### config.mk
export PLATFORM = asap7
export DESIGN_NAME = rr_mux_arbiter
export DESIGN_NICKNAME = d
export VERILOG_FILES = /design/src/rtl/rr_mux_arbiter.sv
export SDC_FILE = /design/constraint.sdc
export NUM_CORES = 1
export LEC_CHECK = 0
export ABC_CLOCK_PERIOD_IN_PS = 178
export BUFFER_PORTS_ARGS = -buffer_cell BUFx3_ASAP7_75t_R
export CORE_UTILIZATION = 30
export CORNER = BC
export CTS_CLUSTER_SIZE = 14
export DETAILED_ROUTE_END_ITERATION = 6
export GPL_TIMING_DRIVEN = 1
export PLACE_DENSITY = 0.64
export SLEW_MARGIN = 25
export SYNTH_ARGS = -nofsm -noshare
export SYNTH_HDL_FRONTEND = slang
export SYNTH_SLANG_ARGS = --single-unit
export TNS_END_PERCENT = 1
### constraint.sdc
# times in ps, capacitances in fF
create_clock -name clk -period 178 [get_ports clk]
set_input_delay 26.7 -clock clk [delete_from_list [all_inputs] [get_ports clk]]
set_output_delay 26.7 -clock clk [all_outputs]
set_load 1 [all_outputs]
### src/rtl/rr_mux_arbiter.sv
// Four-source round-robin arbiter feeding a registered 4:1 mux with a
// valid/ready output stage; grants are one-hot strobes that consume source data.
module rr_mux_arbiter (
  input  logic       clk,
  input  logic       rst,
  input  logic [3:0] req,
  input  logic [1:0] in0,
  input  logic [1:0] in1,
  input  logic [1:0] in2,
  input  logic [1:0] in3,
  output logic [3:0] grant,
  output logic [1:0] select,
  output logic [1:0] out,
  output logic       out_valid,
  input  logic       out_ready
);

  localparam int NUM_SRC = 4;

  typedef enum logic {IDLE = 1'b0, HOLD = 1'b1} state_t;

  state_t                      state_q, state_d;
  logic [1:0]                  ptr_q, ptr_d;
  logic [1:0]                  out_q, out_d;
  logic [1:0]                  sel_q, sel_d;
  logic [NUM_SRC-1:0][1:0]     src_data;
  logic [NUM_SRC-1:0]          req_rot;
  logic [1:0]                  off;
  logic [1:0]                  win;
  logic                        accept;
  logic                        take;

  assign src_data = {in3, in2, in1, in0};

  // Rotate requests so bit 0 is the source currently at the head of priority.
  for (genvar k = 0; k < NUM_SRC; k++) begin : g_rot
    logic [1:0] idx;
    assign idx        = ptr_q + 2'(k);
    assign req_rot[k] = req[idx];
  end

  always_comb begin
    off = 2'd0;
    for (int k = NUM_SRC - 1; k >= 0; k--) begin
      if (req_rot[k]) off = 2'(k);
    end
  end

  assign win    = ptr_q + off;
  assign accept = (state_q == IDLE) || out_ready;
  assign take   = accept && (req != 4'b0000);

  always_ff @(posedge clk or posedge rst) begin
    if (rst) state_q <= IDLE;
    else     state_q <= state_d;
  end

  always_comb begin
    state_d = state_q;
    case (state_q)
      IDLE:    if (take) state_d = HOLD;
      HOLD:    if (out_ready && !take) state_d = IDLE;
      default: state_d = IDLE;
    endcase
  end

  // Grant is forced low during reset so a source never sees a consumption
  // strobe while the capture register is being cleared.
  always_comb begin
    grant     = 4'b0000;
    out_valid = (state_q == HOLD);
    if (!rst && take) grant[win] = 1'b1;
  end

  always_comb begin
    out_d = out_q;
    sel_d = sel_q;
    ptr_d = ptr_q;
    if (take) begin
      out_d = src_data[win];
      sel_d = win;
      ptr_d = win + 2'd1;
    end
  end

  always_ff @(posedge clk or posedge rst) begin
    if (rst) begin
      out_q <= 2'b00;
      sel_q <= 2'b00;
      ptr_q <= 2'b00;
    end else begin
      out_q <= out_d;
      sel_q <= sel_d;
      ptr_q <= ptr_d;
    end
  end

  assign out    = out_q;
  assign select = sel_q;

endmodule

==> results by group, run 1 <==
STA
  – Slew @ Worst Pin: 50.30 ps
  – Setup violators final: 9
  – Final setup TNS: -235.9 ps
  – Setup ws final: -39.08 ps
  – Fin crit period: 217.1 ps
  – Fmax: 4607 MHz
  – RSZ-0062 raised after global routing: true
  – Final worst clock skew: 0.9563 ps
  – Fin. Hold Viols: 0
  – Slew Limit Fails: 0
  – Max-Slew Margin vs Limit: 84.28%
  – Post-route clock period utilization: 122.0%

Setup path
  – WS Path Type: reg2out
  – Crit path max-delay family: simple AND/OR/NAND/NOR gates
  – R2r startpoint: ptr_q[0]
  – Slowest cell on the critical path: DFFASRHQNx1
  – RR Endpoint: out[1]
  – Critical-path maximum fanout: 6
  – Worst-path cell chain: OR3x1 -> AND3x2 -> AOI21x1 -> NAND2x2 -> OR4x1 -> INVx2 -> BUFx3
  – WP buf/inv: 2
  – Crit. End Element: primary output
  – Reg2Reg Setup Slack: -34 ps
  – Critical path launch point type: register
  – Cell count of the worst reg-to-reg path: 9
  – Worst path arrival time: 190 ps
  – Worst endpoint required time: 151 ps
  – Slowest cell delay on critical path: 54 ps

Routing
  – Final wirelength: 203 um
  – DR DRC count: 0
  – Drt pass-1 iters: 2
  – DR WL/cell: 1.285 um
  – WL M3: 96 um
  – M2 Wirelength: 76 um
  – Initial DRC count: 21
  – Vias per inst: 5.297
  – Wire length on M4: 18 um
  – DR vias: 837
  – Routed Antenna Nets: 0

GRT
  – First-pass GRT wire length: 347 um
  – Total grt overflow: 0
  – Number of global-route vias before repair: 839
  – Largest net degree at the start of global routing: 9
  – Overall routing resource usage: 4.645%

Placed design
  – HPWL after DPL: 174 um
  – Final RePlAce weighted congestion: 0.4771
  – Number of I/O port buffers: 23

Logic synthesis
  – Synth top cells by count: INVx1, AO21x1, DFFASRHQNx1
  – #FFs+latches synth: 7
  – Yosys warns: 1
  – Synth top area cells: DFFASRHQNx1, AO21x1, AO211x2, AO31x2, AND2x2
  – Async S/R FF share, synth: 100.0%
  – Most frequent cell after synthesis: INVx1
  – Post-synth top area cell: DFFASRHQNx1
  – Most used DFF post-synth: DFFASRHQNx1
  – Avg Cell Area, Syn: 0.1278 um^2
  – Sequential area share after synthesis: 28.84%
  – Yosys cell types: 26
  – Synth top area share: 28.84%
  – Gate Count Post-Synth: 72
  – Netlist Area Pre-Place: 9.200 um^2

Pwr
  – Tot Pwr: 0.0004336 W
  – Register share of total power: 21.8%
  – PwrDens: 30560 nW/um^2
  – Static leakage: 7.623 nW
  – Net Switching: 0.0001551 W
  – Peak VDD IR: 14.26 mV
  – Int Pwr: 0.0002785 W
  – Power share of the combinational group: 66.3%
  – Sw Ratio: 35.77%
  – Clk pwr share: 11.9%

Status
  – Outcome: finished with violations
  – Failing checks: negative setup slack

Clocking
  – Clock Tree Buf Depth: 2
  – Clock sinks: 7
  – Clock tree root driver cell: BUFx2
  – Num CTS Buffers: 3
  – CTS tree: built
  – Worst-path clk slew: 11 ps
  – Hold_buf cts: 0
  – Clock Latency Late Sink: 27 ps
  – H-tree depth: 1

Cells and area
  – N_diodes: 0
  – # nets final: 134
  – Fraction of layout cells with a size suffix above 1: 52.54%
  – Register area: 2.654 um^2
  – Filler cells: 157
  – Area occupied by multi-input gates: 5.759 um^2
  – Area Growth Syn to Fin: 54.20%

Floorplan
  – Core ar.: 29.74 um^2
  – Die width: 7.537 um
  – Die Height: 7.537 um
  – Num rows: 20
  – # IOs: 24
  – Initial Util: 30.93%
  – DIE AREA: 56.81 um^2

Worst hold path
  – Min-Delay Path Class: in2async

Job
  – Max cap viols: 0
[final cells by class]
class                           instances  share of cell area [%]
Clock buffer                            4                   2.056
Inverter                               12                   4.008
Multi-Input combinational cell         50                   40.60
Sequential cell                         7                   18.71
Tap cell                               40                   8.222
Tie cell                                7                   2.158
Timing Repair Buffer                   38                   24.25
[per-layer routing]
layer	part of all wire, %	up-vias	track usage (%)
M1	-	344	-
M2	37	434	9.521
M3	47	46	9.071
M4	8.9	13	2.516
M5	5.9	0	1.689
M6	0	0	0
M7	0	-	0
[power by group through the flow]
| stage | logic (W) | registers [W] | clock network (W) |
|---|---|---|---|
| final | 0.000287 | 0.0000946 | 0.0000517 |
| after global routing | 0.000300 | 0.0000958 | 0.0000548 |
| after CTS | 0.000282 | 0.0000947 | 0.0000527 |
| after detailed placement | 0.000257 | 0.000103 | 0 |
| after global placement | 0.000257 | 0.000103 | 0 |
| after floorplan | 0.000190 | 0.0000926 | 0 |
[through the flow]
step / hold WS, ps / worst slack, ps / std cells / instance area (um^2) / utilization (%)
after floorplan: 23.89 / -6.147 / 78 / 9.462 / -
after global placement: 35.56 / -14.45 / 150 / 13.37 / 44.95
after detailed placement: 35.62 / -14.02 / 150 / 13.37 / 44.95
after CTS: 2.640 / -39.52 / 157 / 14.04 / 47.21
after global routing: 2.767 / -45.71 / 158 / 14.19 / 47.70
final: 2.335 / -39.08 / 158 / 14.19 / 47.70
[cell families (layout without fill, tap and decap cells)]
kind of cell / after synthesis / in the layout / synth area share [%]
AOI/OAI and AO/OA: 27 / 27 / 37.72
and+or+nand+nor: 23 / 23 / 23.61
buffers and inverters: 14 / 54 / 9.350
DFF: 7 / 7 / 28.84
other: 1 / 7 / 0.4754
[layout by cell type (no fill, tap or decap), types with 3 or more instances in the layout]
cell type / Yosys / final
OA21x2: 3 / 3
TIEHIx1: 1 / 7
OA22x2: 3 / 3
BUFx3: 0 / 36
AOI21x1: 3 / 3
AND2x2: 5 / 5
DFFASRHQNx1: 7 / 7
NAND2x1: 4 / 4
AO21x1: 8 / 8
BUFx2: 0 / 4
INVx1: 10 / 10
AND3x1: 4 / 3
[registers in the layout, indices dropped and copies added, names as in the netlist]
register	count
out	2
ptr_q	2
out_valid	1
select	2
[worst max path at each step]
stage,depth (start not counted),start,to,slack (ps)
finish,7,ptr_q[0],grant[3],-39
global route,7,ptr_q[0],grant[3],-46
CTS,7,ptr_q[0],grant[3],-40
detailed placement,6,ptr_q[1],grant[2],-14
global placement,6,ptr_q[1],grant[2],-14
floorplan,7,ptr_q[0],grant[3],-6
[timing repair]
item	4_1_cts	5_1_grt
pin swaps	5	2
resized for setup	1	1
endpoints found under the setup margin	8	9
gates cloned	0	0
setup buffers	3	1
Power figures use the tool's default switching activity.
==> run 2: changes to the inputs <==
Settings changed: CORE_ASPECT_RATIO from default to 0.75.
==> results by group, run 2 (synthesized netlist as in run 1, its figures left out) <==
Setup path
  – Slowest cell delay on critical path: 51 ps
  – Worst-path cell chain: OR3x1 -> AND3x2 -> AOI21x1 -> NAND2x2 -> OR4x1 -> INVx2 -> BUFx3
  – WS Path Type: reg2out
  – Slowest cell on the critical path: DFFASRHQNx1
  – Crit path max-delay family: simple AND/OR/NAND/NOR gates
  – WP buf/inv: 2
  – CP Launch Point: ptr_q[0]
  – Critical-path maximum fanout: 6
  – Worst path arrival time: 195 ps
  – Worst endpoint required time: 151 ps
  – R2r startpoint: ptr_q[0]
  – Crit. End Element: primary output
  – Critical path launch point type: register

Routing
  – Final wirelength: 230 um
  – Initial DRC count: 6
  – DR WL/cell: 1.429 um
  – Drt pass-1 iters: 4
  – DR vias: 897
  – DR DRC count: 0
  – Vias per inst: 5.571
  – Routed Antenna Nets: 0

Job
  – Max cap viols: 0

STA
  – Worst hold slack: 2.629 ps
  – Fin crit period: 221.5 ps
  – Slew @ Worst Pin: 43.99 ps
  – Final setup TNS: -241.9 ps
  – Max-Slew Margin vs Limit: 86.25%
  – Setup ws final: -43.53 ps
  – Slew Limit Fails: 0
  – Fmax: 4514 MHz
  – Post-route clock period utilization: 124.5%
  – RSZ-0062 raised after global routing: true
  – Fin. Hold Viols: 0
  – Final worst clock skew: 0.4763 ps
  – Setup violators final: 7

Floorplan
  – Die width: 8.394 um
  – DIE AREA: 57.05 um^2
  – Die Height: 6.796 um
  – # IOs: 24
  – Core ar.: 29.00 um^2
  – Num rows: 17
  – Initial Util: 31.72%

GRT
  – M3 Use GR: 10.28%
  – Largest net degree at the start of global routing: 8
  – M4 usage: 4.000%
  – M2 Use GR: 10.79%
  – Number of global-route vias before repair: 907
  – First-pass GRT wire length: 376 um
  – Busiest grt layer: M2
  – Total grt overflow: 0
  – Overall routing resource usage: 5.490%

Clocking
  – Clock Latency Late Sink: 27 ps
  – Hold_buf cts: 0
  – Clock sinks: 7
  – Worst-path clk slew: 12 ps
  – CTS tree: built
  – Clock tree root driver cell: BUFx2
  – Clock Tree Buf Depth: 2
  – Num CTS Buffers: 3
  – H-tree depth: 1

Status
  – Failing checks: negative setup slack
  – Outcome: finished with violations

Pwr
  – Int Pwr: 0.0003039 W
  – PwrDens: 31750 nW/um^2
  – Power share of the combinational group: 67.5%
  – Clk pwr share: 11.2%
  – Peak VDD IR: 5.513 mV
  – Net Switching: 0.0001682 W
  – Sw Ratio: 35.63%
  – Static leakage: 8.298 nW
  – Tot Pwr: 0.0004721 W
  – Register share of total power: 21.3%

Placed design
  – HPWL after DPL: 183.5 um
  – Final RePlAce weighted congestion: 0.4916
  – Number of I/O port buffers: 23

Cells and area
  – N_diodes: 0
  – Commonest non-fill, non-tap cell in the layout: BUFx3
  – Most frequent cells in the layout: BUFx3, INVx1, AO21x1, DFFASRHQNx1, TIEHIx1
  – # nets final: 143
  – Fraction of layout cells with a size suffix above 1: 57.48%
  – Area Growth Syn to Fin: 61.65%
  – Core Util, Final: 51.28%

Worst hold path
  – Min-Delay Path Class: in2async
[run 2: cell count changes in the layout (fill, tap and decap cells not counted)]
cell	previous run	this run
AO22x1	1	0
AO22x2	0	1
BUFx3	36	45
NAND2x1	4	3
NAND2x2	1	2
[run 2: repair_timing]
action	in CTS	in global routing
resized for setup	2	4
pin swaps	11	5
setup buffers	7	3
setup endpoints to repair	7	9
[run 2: area by class of cell]
class | instances | area [um^2]
multi-input combinational | 50 | 5.832
timing repair buffer | 47 | 4.228
fill | 171 | 14.13
clock buffer | 4 | 0.2916
inverter | 12 | 0.5686
tie | 7 | 0.3062
sequential | 7 | 2.654
tap | 34 | 0.9914
[run 2: path summary, 6_finish.rpt]
path	depth (start not counted)	end	slack, ps
max reg2reg	9	out[1]	-32
max	7	grant[3]	-44
max in group asynchronous	3	out_valid	136
min in group clk	3	out_valid	17
min reg2reg	2	select[0]	49
min	2	select[0]	3
[run 2: through the flow]
step                setup slack [ps]  std cells  area (um^2)
finish                        -43.53        161        14.87
detailed placement            -18.23        147        13.40
global route                  -49.33        161        14.87
floorplan                     -6.147         78        9.462
CTS                           -41.81        158        14.36
global placement              -21.00        147        13.40
[run 2: power by group through the flow]
stage / Clock, W / Combinational [W] / Sequential [W]
after CTS: 0.0000542 / 0.000295 / 0.000101
after global routing: 0.0000571 / 0.000331 / 0.000102
after detailed placement: 0 / 0.000259 / 0.000103
after global placement: 0 / 0.000259 / 0.000103
after floorplan: 0 / 0.000190 / 0.0000926
final: 0.0000529 / 0.000319 / 0.000100
[run 2: per-layer routing]
| metal | wire length, um | vias to the layer above |
|---|---|---|
| M7 | 0 | - |
| M6 | 0 | 0 |
| M5 | 10 | 0 |
| M4 | 32 | 13 |
| M3 | 99 | 54 |
| M2 | 87 | 468 |
| M1 | - | 362 |
